`src/rtl/xor_unfold_if.sv`:
```
// Valid/ready bundle for the XOR-unfold receiver: byte stream in, reconstructed word pair out.
// master = stream source / pair consumer, slave = the receiver block.
interface xor_unfold_if #(
    parameter int HALF_W = 8,
    parameter int CNT_W  = 16
);
    logic                  in_valid;
    logic                  in_ready;
    logic [HALF_W-1:0]     in_data;
    logic                  out_valid;
    logic                  out_ready;
    logic [2*HALF_W-1:0]   out_a;
    logic [2*HALF_W-1:0]   out_b;
    logic [CNT_W-1:0]      frame_cnt;
    logic                  chk_err;

    modport master (
        output in_valid, in_data, out_ready,
        input  in_ready, out_valid, out_a, out_b, frame_cnt, chk_err
    );

    modport slave (
        input  in_valid, in_data, out_ready,
        output in_ready, out_valid, out_a, out_b, frame_cnt, chk_err
    );
endinterface

```
`src/rtl/xor_unfold_rx.sv`:
```
// Receive side of the 16-bit XOR-fold link: rebuilds {hi, fold^hi} word pairs from a byte stream.
// Optional check-byte stage enabled by defining XOR_UNFOLD_CHK_EN.
module xor_unfold_rx #(
    parameter int HALF_W = 8,
    parameter int CNT_W  = 16
) (
    input  logic         clk,
    input  logic         rst,
    xor_unfold_if.slave  bus
);
    localparam int WORD_W = 2 * HALF_W;

    typedef enum logic [2:0] {
        S_AHI   = 3'd0,
        S_AFOLD = 3'd1,
        S_BHI   = 3'd2,
        S_BFOLD = 3'd3
`ifdef XOR_UNFOLD_CHK_EN
        , S_CHK = 3'd4
`endif
    } state_t;

    function automatic logic [WORD_W-1:0] unfold(input logic [HALF_W-1:0] hi,
                                                 input logic [HALF_W-1:0] fold);
        return {hi, fold ^ hi};
    endfunction

`ifdef XOR_UNFOLD_CHK_EN
    function automatic logic check_bad(input logic [HALF_W-1:0] afold,
                                       input logic [HALF_W-1:0] bfold,
                                       input logic [HALF_W-1:0] chk);
        return chk != (afold ^ bfold);
    endfunction
`endif

    state_t              state_q, state_d;
    logic                final_st;
    logic                in_ready_c;
    logic                beat;
    logic                final_acc;

    logic [HALF_W-1:0]   ahi_q;
    logic [HALF_W-1:0]   afold_q;
    logic [HALF_W-1:0]   bhi_q;
`ifdef XOR_UNFOLD_CHK_EN
    logic [HALF_W-1:0]   bfold_q;
    logic                chk_err_q, chk_err_d;
`endif

    logic                out_valid_q, out_valid_d;
    logic [WORD_W-1:0]   out_a_q, out_a_d;
    logic [WORD_W-1:0]   out_b_q, out_b_d;
    logic [CNT_W-1:0]    frame_cnt_q, frame_cnt_d;

    always_ff @(posedge clk) begin
        if (rst) begin
            state_q <= S_AHI;
        end else begin
            state_q <= state_d;
        end
    end

    always_comb begin
        state_d = state_q;
        if (beat) begin
            case (state_q)
                S_AHI:   state_d = S_AFOLD;
                S_AFOLD: state_d = S_BHI;
                S_BHI:   state_d = S_BFOLD;
`ifdef XOR_UNFOLD_CHK_EN
                S_BFOLD: state_d = S_CHK;
                S_CHK:   state_d = S_AHI;
`else
                S_BFOLD: state_d = S_AHI;
`endif
                default: state_d = S_AHI;
            endcase
        end
    end

    // Only the last beat of a frame waits on the output register; earlier beats land in staging.
    always_comb begin
`ifdef XOR_UNFOLD_CHK_EN
        final_st = (state_q == S_CHK);
`else
        final_st = (state_q == S_BFOLD);
`endif
        in_ready_c = final_st ? (~out_valid_q | bus.out_ready) : 1'b1;
        beat       = bus.in_valid & in_ready_c;
        final_acc  = beat & final_st;
    end

    always_ff @(posedge clk) begin
        if (rst) begin
            ahi_q   <= '0;
            afold_q <= '0;
            bhi_q   <= '0;
`ifdef XOR_UNFOLD_CHK_EN
            bfold_q <= '0;
`endif
        end else if (beat) begin
            case (state_q)
                S_AHI:   ahi_q   <= bus.in_data;
                S_AFOLD: afold_q <= bus.in_data;
                S_BHI:   bhi_q   <= bus.in_data;
`ifdef XOR_UNFOLD_CHK_EN
                S_BFOLD: bfold_q <= bus.in_data;
`endif
                default: ;
            endcase
        end
    end

    // A new pair may load in the same cycle the consumer takes the old one.
    always_comb begin
        out_valid_d = out_valid_q;
        out_a_d     = out_a_q;
        out_b_d     = out_b_q;
        frame_cnt_d = frame_cnt_q;
`ifdef XOR_UNFOLD_CHK_EN
        chk_err_d   = chk_err_q;
`endif
        if (final_acc) begin
            out_valid_d = 1'b1;
            out_a_d     = unfold(ahi_q, afold_q);
`ifdef XOR_UNFOLD_CHK_EN
            out_b_d     = unfold(bhi_q, bfold_q);
            chk_err_d   = check_bad(afold_q, bfold_q, bus.in_data);
`else
            out_b_d     = unfold(bhi_q, bus.in_data);
`endif
            frame_cnt_d = frame_cnt_q + CNT_W'(1);
        end else if (out_valid_q && bus.out_ready) begin
            out_valid_d = 1'b0;
        end
    end

    always_ff @(posedge clk) begin
        if (rst) begin
            out_valid_q <= 1'b0;
            out_a_q     <= '0;
            out_b_q     <= '0;
            frame_cnt_q <= '0;
`ifdef XOR_UNFOLD_CHK_EN
            chk_err_q   <= 1'b0;
`endif
        end else begin
            out_valid_q <= out_valid_d;
            out_a_q     <= out_a_d;
            out_b_q     <= out_b_d;
            frame_cnt_q <= frame_cnt_d;
`ifdef XOR_UNFOLD_CHK_EN
            chk_err_q   <= chk_err_d;
`endif
        end
    end

    assign bus.in_ready  = in_ready_c;
    assign bus.out_valid = out_valid_q;
    assign bus.out_a     = out_a_q;
    assign bus.out_b     = out_b_q;
    assign bus.frame_cnt = frame_cnt_q;
`ifdef XOR_UNFOLD_CHK_EN
    assign bus.chk_err   = chk_err_q;
`else
    assign bus.chk_err   = 1'b0;
`endif
endmodule

```
`src/flat_wrapper.sv`:
```
// flat-port wrapper written by rule: the top's interface ports become plain ports
module xor_unfold_rx_flat 
#(
    parameter int HALF_W = 8,
    parameter int CNT_W  = 16
)
  (clk, rst, bus_in_valid, bus_in_data, bus_out_ready, bus_in_ready, bus_out_valid, bus_out_a, bus_out_b, bus_frame_cnt, bus_chk_err);
  xor_unfold_if #(.HALF_W(HALF_W), .CNT_W(CNT_W)) bus_i ();
  input  logic clk;
  input  logic rst;
  input wire logic [$bits(bus_i.in_valid)-1:0] bus_in_valid;
  input wire logic [$bits(bus_i.in_data)-1:0] bus_in_data;
  input wire logic [$bits(bus_i.out_ready)-1:0] bus_out_ready;
  output wire logic [$bits(bus_i.in_ready)-1:0] bus_in_ready;
  output wire logic [$bits(bus_i.out_valid)-1:0] bus_out_valid;
  output wire logic [$bits(bus_i.out_a)-1:0] bus_out_a;
  output wire logic [$bits(bus_i.out_b)-1:0] bus_out_b;
  output wire logic [$bits(bus_i.frame_cnt)-1:0] bus_frame_cnt;
  output wire logic [$bits(bus_i.chk_err)-1:0] bus_chk_err;
  assign bus_i.in_valid = bus_in_valid;
  assign bus_i.in_data = bus_in_data;
  assign bus_i.out_ready = bus_out_ready;
  assign bus_in_ready = bus_i.in_ready;
  assign bus_out_valid = bus_i.out_valid;
  assign bus_out_a = bus_i.out_a;
  assign bus_out_b = bus_i.out_b;
  assign bus_frame_cnt = bus_i.frame_cnt;
  assign bus_chk_err = bus_i.chk_err;
  xor_unfold_rx #(.HALF_W(HALF_W), .CNT_W(CNT_W)) u_core (.clk(clk), .rst(rst), .bus(bus_i));
endmodule
```
`config.mk`:
```
export PLATFORM = ihp-sg13g2
export DESIGN_NAME = xor_unfold_rx_flat
export DESIGN_NICKNAME = d
export VERILOG_FILES = /design/src/rtl/xor_unfold_if.sv /design/src/rtl/xor_unfold_rx.sv /design/src/flat_wrapper.sv
export SDC_FILE = /design/constraint.sdc
export NUM_CORES = 1
export LEC_CHECK = 0
export BUFFER_PORTS_ARGS = -buffer_cell sg13g2_buf_2
export CORE_UTILIZATION = 55
export DETAILED_ROUTE_END_ITERATION = 10
export GPL_TIMING_DRIVEN = 0
export PLACE_DENSITY = 0.81
export SYNTH_ARGS = -nofsm -noshare
export SYNTH_HDL_FRONTEND = slang
export SYNTH_SLANG_ARGS = --single-unit
```
`constraint.sdc`:
```
create_clock -name clk -period 1.6 [get_ports clk]
set_input_delay 0.24 -clock clk [delete_from_list [all_inputs] [get_ports clk]]
set_output_delay 0.24 -clock clk [all_outputs]
set_load 0.02 [all_outputs]
```
* Word-level counts from Yosys, hierarchy flattened
Cells that the tools add are included.
** Operators by class
- $add $sub $neg :: 1
- Equality and inequality tests :: 3
- Mux-type cells :: 4
- Bitwise operators :: 6
- Reduce and logical (&&, ||, !) cells :: 6
** Operators with widths (count)
- $add 16x1->16 const B :: 1
- $xor 8x8->8 :: 2
- $eq 3x2->1 const B :: 2
- $pmux 2 s3 :: 1
- $reduce_and 2->1 :: 3
- $eq 3x1->1 const B :: 1
- $logic_not 3->1 :: 1
- $mux 1 :: 3
- $and 1x1->1 :: 2
- $reduce_bool 2->1 :: 1
- $logic_and 1x1->1 :: 1
- $not 1->1 :: 1
- $or 1x1->1 :: 1
** Word-level totals
- Register bits :: 76
- Bits of input ports :: 12
- Logic and storage cells :: 28

* Logic depth before layout (Yosys ltp)
Gate-level depths: netlist of run 1.
- Depth in word-level cells :: 6
- Mapped depth :: 8

* Worst setup path after synthesis of run 1
No wires, ideal clock.
- Path kind :: reg-to-reg
- Start point :: register u_core.frame_cnt_q[3], in the netlist u_core.bus.frame_cnt[3]
- End point :: register u_core.frame_cnt_q[15], in the netlist u_core.bus.frame_cnt[15]
- Library setup time :: 0.122 ns
- Arrival time :: 1.022 ns
- Setup slack :: 0.456 ns
- Stages on the path, launching flop included :: 6
- Path buffers :: 1
- Period minus slack after synthesis :: 1.144 ns
- Cell sequence :: dfrbpq_1 > and4_1 > nand4_1 > buf_1 > nor4_2 > mux2_1
** Between the ends
- Longest elaborated chain between the ends :: 1
** RTL lines
- start: declaration :: line xor_unfold_rx.sv:53 : logic [CNT_W-1:0] frame_cnt_q, frame_cnt_d;
- start signal: assignment :: line xor_unfold_rx.sv:151 : frame_cnt_q <= frame_cnt_d;
- $add 16x1->16 :: line xor_unfold_rx.sv:132 : frame_cnt_d = frame_cnt_q + CNT_W'(1);
No other way between the ends.
A chain may end at the register's enable or synchronous reset.

* Final worst setup path of run 1
- Start point :: register u_core.state_q[0]
- End point :: register u_core.out_b_q[5], in the netlist u_core.bus.out_b[5]
** Between the ends
- Longest elaborated chain between the ends :: 4
** RTL lines
- start: declaration :: line xor_unfold_rx.sv:36 : state_t state_q, state_d;
- start signal: assignment :: line xor_unfold_rx.sv:59 : state_q <= state_d;
- $eq 3x2->1 (*) :: line xor_unfold_rx.sv:86 : final_st = (state_q == S_BFOLD);
- $mux 1 :: line xor_unfold_rx.sv:88 : in_ready_c = final_st ? (~out_valid_q | bus.out_ready) : 1'b1;
- $and 1x1->1 :: line xor_unfold_rx.sv:89 : beat = bus.in_valid & in_ready_c;
- $and 1x1->1 (*) :: line xor_unfold_rx.sv:90 : final_acc = beat & final_st;
- end signal: assignment :: line xor_unfold_rx.sv:150 : out_b_q <= out_b_d;
- end: declaration :: line xor_unfold_rx.sv:52 : logic [WORD_W-1:0] out_b_q, out_b_d;
Every way passes the cells marked *; elsewhere a longest branch is shown, timed or not.

==> results of run 1 <==
-- where the power goes --
part | total (mW) | internal, mW | switching, mW
combinational | 0.189 | 0.0774 | 0.111
sequential | 2.61 | 2.59 | 0.0202
clock | 1.25 | 0.762 | 0.483
total | 4.04 | 3.43 | 0.615
-- flip-flops by register name, indices dropped and copies added (netlist names) --
register and flops:
u_core.bus.frame_cnt 16, u_core.bus.out_a 16, u_core.bus.out_b 16, u_core.afold_q 8, u_core.ahi_q 8, u_core.bhi_q 8, u_core.state_q 2, u_core.bus.out_valid 1
-- per-layer routing --
layer	GRT usage	routed length (µm)	share of wire	up-vias
Metal1	-	-	-	1512
Metal2	0.237	6750	0.55	1232
Metal3	0.125	5020	0.41	62
Metal4	0.000461	484	0.039	0
Metal5	0	0	0	-
-- layout by cell type, fill, tap and decap left out --
master and count:
a21oi_1 39, and2_1 3, dfrbpq_1 75, or2_1 1, o21ai_1 5, nor2b_1 14
xnor2_1 3, nand4_1 6, nor3_1 20, xor2_1 20, inv_1 9, tielo 1
buf_1 29, or3_1 5, nand2_1 70, and3_1 2, and4_1 1, nand3_1 3
tiehi 75, nor2_1 48, buf_8 18, nand2b_1 1, mux2_1 13, nor4_2 2
buf_2 69, buf_4 2
-- synthesized netlist by cell type --
library cell / count
a21oi_1: 39
and2_1: 3
and3_1: 2
and4_1: 1
buf_1: 17
buf_2: 5
buf_4: 1
buf_8: 2
dfrbpq_1: 75
inv_1: 4
mux2_1: 13
nand2_1: 70
nand2b_1: 1
nand3_1: 3
nand4_1: 6
nor2_1: 48
nor2b_1: 14
nor3_1: 20
nor4_2: 2
o21ai_1: 5
or2_1: 1
or3_1: 5
tiehi: 1
tielo: 1
xnor2_1: 3
xor2_1: 20
-- path summary, 6_finish.rpt --
check | start | to | slack [ps] | depth (start not counted)
worst max-delay path | u_core.state_q[0]$_SDFFE_PP0P_ | u_core.bus.out_b[5]$_SDFFE_PP0P_ | 160 | 9
worst min-delay path | bus_in_data[3] | u_core.bhi_q[3]$_SDFFE_PP0P_ | 110 | 3
worst max register to register | u_core.state_q[0]$_SDFFE_PP0P_ | u_core.bus.out_b[5]$_SDFFE_PP0P_ | 160 | 9
worst min register to register | u_core.bus.out_b[13]$_SDFFE_PP0P_ | u_core.bus.out_b[13]$_SDFFE_PP0P_ | 300 | 2
-- tightest hold or removal path, stage by stage --
cell and delay [ps]:
buf_2 80, nand2_1 40, a21oi_1 50
-- kinds of logic (layout without fill, tap and decap cells) --
| logic type | after synthesis | count (layout) | share of synthesized area |
|---|---|---|---|
| compound gates | 44 | 44 | 0.0628 |
| simple gates | 176 | 176 | 0.228 |
| mux | 13 | 13 | 0.0371 |
| xor+xnor | 23 | 23 | 0.0525 |
| flops | 75 | 75 | 0.578 |
| buf+inv | 29 | 127 | 0.0397 |
| other cells | 2 | 76 | 0.00228 |
-- layout make-up --
cell class,count,area (µm²)
timing repair buffer,76,668
tie,76,552
clock buffer,17,392
inverter,4,21.8
multi-input combinational,256,2420
clock inverter,5,27.2
sequential,75,3670
fill,545,3350
buffer,25,230
-- what timing repair did --
item                                    4_1_cts  5_1_grt
hold buffers                                  0        0
gates resized for setup                       0        4
setup buffers                                 0        0
endpoints found under the setup margin        0       19
==> summary.txt, run 1 <==
CTS
  – Clock net sink count: 75
  – Clock Latency Late Sink: 330 ps
  – Clock root buffer: buf_4
  – TritonCTS buffer count: 17
  – Clk pin slew, worst setup/hold paths: 30 ps
  – Max H-tree Level: 4
  – CTS tree: done
  – Maximum root-to-sink buffer count: 2

Placed design
  – Pre-CTS setup slack: -30.6 ps
  – Hpwl dp: 9570 µm
  – Final Wtd Congestion: 0.469
  – PortBufs: 60
  – Cell Area, Placed: 7560 µm²
  – Inst Count DP: 512

Global routing
  – Total grt overflow: 0
  – Global-route wire length before repair: 19400 µm
  – Largest net degree at the start of global routing: 17
  – Initial antenna violation count: 0
  – Number of global-route vias before repair: between 2000 and 3000
  – Overall routing resource usage: 0.0874

Pwr
  – Worst-case vdd ir drop: 0.00571 V
  – Pwr/cell area: just over 500 nW/µm²
  – Pwr Total: 4.04 mW
  – Static Leak: 249 nW

Die
  – I/O pins: 63
  – Row Count: 28
  – Tapcell Cnt: 0
  – Die area: 20300 µm²
  – Die Y: 143 µm
  – Core area: 11300 µm²
  – Die Width: around 140 µm
  – Initial core utilization: 0.561

Critical path
  – Worst-path cell chain: and3_1, buf_8, buf_2, and2_1, buf_2, buf_2, buf_2, nor2_1, nor3_1
  – CP Max Fanout: 8
  – Startpoint types: register
  – CP max stage cell: dfrbpq_1
  – CP endpoint kind: register
  – Bufs and invs on worst path: 5
  – Crit-path leading delay family: buffers and inverters
  – Most frequent CP cell: buf_2
  – Worst path required time: between 1500 and 2000 ps
  – Critical path type: reg -> reg
  – Data arrival, critical path: 1620 ps
  – Critical Path Max Stage Delay: 250 ps

Synth
  – Mapped Cells: ~360
  – Yosys top cell by area: dfrbpq_1
  – Post-Syn Area per Cell: 17.6 µm²
  – Sequential area share after synthesis: 0.578
  – YS warnings: 1
  – Synth area leaders: dfrbpq_1 (58%), nand2_1 (8.0%), a21oi_1 (5.6%), nor2_1 (5.5%), xor2_1 (4.6%)
  – Synth top area share: 0.578
  – Yosys cell types: 26
  – Post-synthesis register bit count: 75
  – Cell area after synthesis: ~6400 µm²

Job
  – MaxCap Viol Count: 0

Route
  – Pre-antenna DRT Iters: 4
  – DR vias: 2806
  – DRC Markers: 0
  – WL/cell: 23.0 µm
  – Vias/cell: 5.25
  – Routed WL: between 10000 and 15000 µm
  – Antenna viol nets, final: 0
  – DR iter-0 viols: 210

Status
  – Result of the run: finished, violations left
  – Failing checks: fanout limit

Finish
  – Final net count: around 540
  – Final Non-Filler Cells: 534
  – Fin util: 0.705
  – Post-layout instance area: 7980 µm²
  – Fraction of layout cells with a size suffix above 1: 0.170
  – Area growth syn-to-layout: 25.5%
  – Antenna Cells: 0

Timing
  – Max-fanout violation count: 1
  – Fin worst setup slack: 159 ps
  – Peak Freq: 694 MHz
  – RSZ-0062 raised after global routing: false
  – Worst Skew: 4.65 ps
  – Fin crit share: 0.900
  – Final setup vio count: 0
  – Final Max Tran Viols: 0
  – Worst slew margin: 0.838
  – Clock period minus worst slack: around 1400 ps
  – WHS: between 100 and 150 ps
  – Setup TNS: 0 ps
  – Worst slew pin tran: 406 ps
  – Final hold viol count: 0

Worst hold path
  – HP Class: in -> reg
No activity file was read; power rests on OpenSTA's default activity.
==> inputs of run 2 (changes only) <==
Settings changed: CORE_ASPECT_RATIO set to 1.5.
==> run 2 against run 1 <==
The run still ends with fanout limit unresolved. Utilization grew 0.59 points. First-iteration DRC count up 3.8%. Count of clock-buffer cells in the layout stayed put. Highest routed layer is now Metal5.
==> summary.txt, run 2 (same netlist as run 1, synthesis figures left out) <==
Pwr
  – Static Leak: 240 nW
  – Switching share of total power: 0.154
  – Gate power share: 0.047
  – Pwr/cell area: 508 nW/µm²
  – Clock Power Share: 0.309
  – Worst-case vdd ir drop: 0.00430 V
  – Internal power: roughly 3.4 mW
  – Part of the power in registers: 0.644
  – P_sw: 0.625 mW

Critical path
  – Worst-path cell chain: and3_1, buf_8, buf_1, and2_1, buf_2, buf_2, buf_2, nand2_1, a21oi_1
  – CP Max Fanout: 8
  – Most frequent CP cell: buf_2
  – FF-to-FF End: u_core.bus.out_a[12]$_SDFFE_PP0P_
  – R2r startpoint: u_core.state_q[0]$_SDFFE_PP0P_
  – Startpoint types: register
  – Data arrival, critical path: 1680 ps
  – Worst path required time: 1810 ps
  – CP max stage cell: dfrbpq_1
  – Critical path type: reg -> reg
  – CP endpoint kind: register
  – Crit-path leading delay family: buffers and inverters
  – Bufs and invs on worst path: 5
  – R2R cell count: 9
  – Worst R2R Setup Slack: 130 ps
  – Critical Path Max Stage Delay: ~240 ps

Global routing
  – Initial antenna violation count: 0
  – Overall routing resource usage: 0.0877
  – Largest net degree at the start of global routing: 17
  – Total grt overflow: 0
  – Number of global-route vias before repair: 2889
  – Global-route wire length before repair: 19500 µm

CTS
  – Post-CTS setup buffers: 0
  – CTS tree: done
  – Clock Latency Late Sink: ~340 ps
  – TritonCTS buffer count: 17
  – Clock net sink count: 75
  – Clock root buffer: buf_4
  – Maximum root-to-sink buffer count: 2
  – Max H-tree Level: 4
  – Clk pin slew, worst setup/hold paths: 30 ps

Finish
  – Most frequent cells in the layout: dfrbpq_1 (75), tiehi (75), nand2_1 (70), buf_2 (66), nor2_1 (48)
  – Fraction of layout cells with a size suffix above 1: 0.165
  – Post-layout instance area: 7980 µm²
  – Final Non-Filler Cells: 534
  – Antenna Cells: 0
  – Fin util: 0.711
  – Area growth syn-to-layout: 25.4%
  – Final net count: ~540

Die
  – Tapcell Cnt: 0
  – I/O pins: 63
  – Row Count: 34
  – Core area: between 10000 and 15000 µm²
  – Initial core utilization: 0.566
  – Die area: roughly 20000 µm²
  – Die Y: 167 µm
  – Die Width: 123 µm

Timing
  – WHS: ~110 ps
  – RSZ-0062 raised after global routing: false
  – Final setup vio count: 0
  – Fin worst setup slack: 126 ps
  – Final hold viol count: 0
  – Peak Freq: 679 MHz
  – Worst slew margin: 0.843
  – Clock period minus worst slack: 1470 ps
  – Final Max Tran Viols: 0
  – Fin crit share: 0.921
  – Worst slew pin tran: 395 ps
  – Max-fanout violation count: 1
  – Worst Skew: 9.11 ps

Placed design
  – Hpwl dp: about 9500 µm
  – Inst Count DP: 511
  – Cell Area, Placed: 7550 µm²
  – Pre-CTS setup slack: -52.2 ps
  – PortBufs: 60
  – Final Wtd Congestion: slightly below 0.5

Worst hold path
  – Hold Crit Start: bus_in_data[2]
  – HP Class: in -> reg
  – Hold Path End: u_core.bhi_q[2]$_SDFFE_PP0P_
  – WHS Path Cells: 3

Route
  – Pre-antenna DRT Iters: 4
  – DR iter-0 viols: 218
  – WL Metal4: 572 µm
  – Metal3 routed wirelength: 4450 µm
  – Routed WL: approximately 12000 µm
  – Vias/cell: 5.34
  – Metal2 WL: 7380 µm
  – DR vias: 2853
  – Antenna viol nets, final: 0
  – DRC Markers: 0
  – WL/cell: 23.3 µm

Status
  – Result of the run: finished, violations left
  – Failing checks: fanout limit

Job
  – MaxCap Viol Count: 0
run 2: changes by cell type in the layout (fill, tap and decap cells not counted):
cell,before,now
buf_1,29,32
buf_2,69,66
run 2: per-layer routing:
metal   global-route usage  vias up  part of all wire
Metal3               0.109       80              0.36
Metal2               0.254     1260              0.59
Metal1                   -     1510                 -
Metal4             0.00933        3             0.046
Metal5                   0        -            0.0019
run 2: worst max-delay path by stage:
stage / depth (start not counted) / slack, ps / startpoint / to
floorplan: 5 / 460 / u_core.bus.frame_cnt[3]$_SDFFE_PP0P_ / u_core.bus.frame_cnt[15]$_SDFFE_PP0P_
global placement: 8 / 310 / bus_in_valid / u_core.bus.out_a[12]$_SDFFE_PP0P_
detailed placement: 10 / -50 / bus_in_valid / u_core.bus.out_a[12]$_SDFFE_PP0P_
CTS: 9 / 100 / u_core.state_q[0]$_SDFFE_PP0P_ / u_core.bus.out_b[10]$_SDFFE_PP0P_
global route: 9 / 20 / u_core.state_q[0]$_SDFFE_PP0P_ / u_core.bus.out_b[2]$_SDFFE_PP0P_
finish: 9 / 130 / u_core.state_q[0]$_SDFFE_PP0P_ / u_core.bus.out_a[12]$_SDFFE_PP0P_
run 2: power by group through the flow:
| stage | combinational [mW] | clock [mW] | sequential (mW) |
|---|---|---|---|
| global route | 0.211 | 1.35 | 2.61 |
| global placement | 0.171 | 0 | 2.63 |
| detailed placement | 0.182 | 0 | 2.63 |
| floorplan | 0.121 | 0 | 2.63 |
| finish | 0.190 | 1.25 | 2.61 |
| CTS | 0.185 | 1.28 | 2.61 |
run 2: tightest hold or removal path, cell delays in order:
cell and delay (ps):
buf_2 80, nand2_1 40, a21oi_1 50
run 2: area by class of cell:
cell class | count | area, µm²
repair buffers | 76 | 662
tie cells | 76 | 552
fillers | 553 | 3250
inverters | 4 | 21.8
multi-input cells | 256 | 2420
plain buffers | 25 | 230
flip-flops and latches | 75 | 3670
clock buffers | 17 | 392
clock inverters | 5 | 27.2
run 2: through the flow:
stage	power [mW]	setup TNS, ps
5_1_grt	4.17	0
3_3_place_gp	2.80	0
3_5_place_dp	2.82	-52.2
4_1_cts	4.07	0
2_1_floorplan	2.75	0
6_report	4.05	0
run 2: repair_timing:
item	in CTS	in global routing
gates resized for setup	1	0
hold buffers	0	0
endpoints found under the hold margin	0	0
setup endpoints to repair	1	0
==> inputs of run 3 (changes only) <==
Settings changed: PLACE_DENSITY 0.81 to 0.8.
==> run 3 against run 2 <==
The flow still finishes with violations (fanout limit). Clock power is essentially flat. Die area is the same. Wire length shrank 4.0%. Non-clock buffer count is the same. Final area is essentially flat. Utilization is essentially flat. Critical endpoint is now u_core.bus.out_b[8]$_SDFFE_PP0P_. Largest cell class unchanged. Highest routed layer unchanged.
==> summary.txt, run 3 (same netlist as run 1, synthesis figures left out) <==
Status
  – Result of the run: finished, violations left
  – Failing checks: fanout limit

Route
  – Metal3 routed wirelength: 4440 µm
  – Antenna viol nets, final: 0
  – DR vias: approximately 2800
  – Metal2 WL: 7030 µm
  – DRC Markers: 0
  – DR top layer: Metal5
  – Routed WL: 11900 µm
  – WL/cell: 22.3 µm
  – Pre-antenna DRT Iters: 5
  – Vias/cell: 5.26
  – DR iter-0 viols: 148
  – WL Metal4: around 430 µm

CTS
  – Max H-tree Level: 4
  – CTS tree: done
  – Clock root buffer: buf_4
  – Clk pin slew, worst setup/hold paths: ~30 ps
  – TritonCTS buffer count: 17
  – Clock net sink count: 75
  – Clock Latency Late Sink: 340 ps
  – Maximum root-to-sink buffer count: 2
  – Post-CTS setup buffers: 0

Pwr
  – Static Leak: roughly 240 nW
  – Switching share of total power: 0.152
  – Gate power share: 0.046
  – Internal power: about 3.4 mW
  – Clock Power Share: 0.309
  – Part of the power in registers: 0.645
  – Pwr/cell area: just over 500 nW/µm²
  – P_sw: 0.614 mW
  – Worst-case vdd ir drop: 0.00673 V

Finish
  – Antenna Cells: 0
  – Fraction of layout cells with a size suffix above 1: 0.169
  – Most frequent cells in the layout: dfrbpq_1 (75), tiehi (75), nand2_1 (69), buf_2 (67), nor2_1 (48)
  – Final net count: 543
  – Fill count: 559
  – Area growth syn-to-layout: 25.5%
  – Post-layout instance area: 7980 µm²

Timing
  – Worst Skew: 7.08 ps
  – Clock period minus worst slack: 1410 ps
  – Final hold viol count: 0
  – RSZ-0062 raised after global routing: false
  – Worst slew pin tran: 420 ps
  – Peak Freq: roughly 710 MHz
  – Fin crit share: 0.881
  – Worst slew margin: 0.833
  – Setup TNS: 0 ps
  – Final Max Tran Viols: 0
  – WHS: 107 ps
  – Final setup vio count: 0
  – Max-fanout violation count: 1

Critical path
  – Data arrival, critical path: 1620 ps
  – Worst R2R Setup Slack: ~190 ps
  – CP Max Fanout: 8
  – Worst path required time: 1810 ps
  – Startpoint types: register
  – CP endpoint kind: register
  – R2R cell count: 9
  – Critical path type: reg -> reg

Global routing
  – Global-route wire length before repair: 18800 µm
  – Largest net degree at the start of global routing: 17
  – Initial antenna violation count: 0
  – Total grt overflow: 0
  – Overall routing resource usage: 0.0837
  – Number of global-route vias before repair: roughly 2800

Placed design
  – Cell Area, Placed: 7560 µm²
  – Final Wtd Congestion: a little under 0.5
  – PortBufs: 60
  – Hpwl dp: around 9500 µm

Die
  – Initial core utilization: 0.566
  – Die area: 20500 µm²
  – Die Y: 167 µm
  – Row Count: 34
  – Tapcell Cnt: 0
  – I/O pins: 63
  – Core area: 11200 µm²
  – Die Width: 123 µm

Job
  – MaxCap Viol Count: 0

Worst hold path
  – WHS Path Cells: 3
  – HP Class: in -> reg
## run 3: cell count changes in the layout (fill, tap and decap cells not counted)
cell     before  now
buf_2        66   67
nand2_1      70   69
nand2_2       0    1
buf_1        32   31
## run 3: path summary, 6_finish.rpt
check | start | endpoint
setup / recovery | u_core.state_q[0]$_SDFFE_PP0P_ | u_core.bus.out_b[8]$_SDFFE_PP0P_
hold / removal | bus_in_data[4] | u_core.bhi_q[4]$_SDFFE_PP0P_
setup reg to reg | u_core.state_q[0]$_SDFFE_PP0P_ | u_core.bus.out_b[8]$_SDFFE_PP0P_
hold reg to reg | u_core.bus.out_b[13]$_SDFFE_PP0P_ | u_core.bus.out_b[13]$_SDFFE_PP0P_
## run 3: cell type report
class	count	area [µm²]	area share
multi-input combinational	256	2420	0.303
tie	76	552	0.0691
sequential	75	3670	0.460
buffer	25	230	0.0289
clock inverter	5	27.2	0.00341
inverter	4	21.8	0.00273
timing repair buffer	76	664	0.0832
clock buffer	17	392	0.0491
## run 3: stage by stage
| stage | power [mW] | utilization | std cells | setup WS, ps |
|---|---|---|---|---|
| final | 4.04 | 0.711 | 534 | 190 |
| after global routing | 4.16 | 0.711 | 534 | 65.2 |
| after CTS | 4.06 | 0.710 | 534 | 19.2 |
| after detailed placement | 2.81 | 0.673 | 512 | -31.3 |
| after global placement | 2.80 | 0.663 | 496 | 278 |
| after floorplan | 2.75 | - | 436 | 456 |
## run 3: repair_timing
item                       in CTS  in global routing
setup endpoints to repair       0                  9
hold buffers                    0                  0
resized for setup               0                  3
hold endpoints to repair        0                  0
## run 3: routing by layer
metal,global-route usage,up-vias
Metal1,-,1512
Metal2,0.240,1216
Metal3,0.110,79
Metal4,0.00227,4
Metal5,0,-
## run 3: power by group through the flow
stage | registers (mW) | logic [mW] | clock network (mW)
2_1_floorplan | 2.63 | 0.121 | 0
3_3_place_gp | 2.63 | 0.171 | 0
3_5_place_dp | 2.63 | 0.181 | 0
4_1_cts | 2.61 | 0.182 | 1.27
5_1_grt | 2.61 | 0.208 | 1.34
6_report | 2.61 | 0.186 | 1.25
## run 3: critical path: stages (launching register included)
cell and delay [ps]:
dfrbpq_1 240, and3_1 180, buf_8 80, buf_2 110, and2_1 100, buf_2 110
buf_2 120, buf_1 160, nand2_1 100, a21oi_1 70
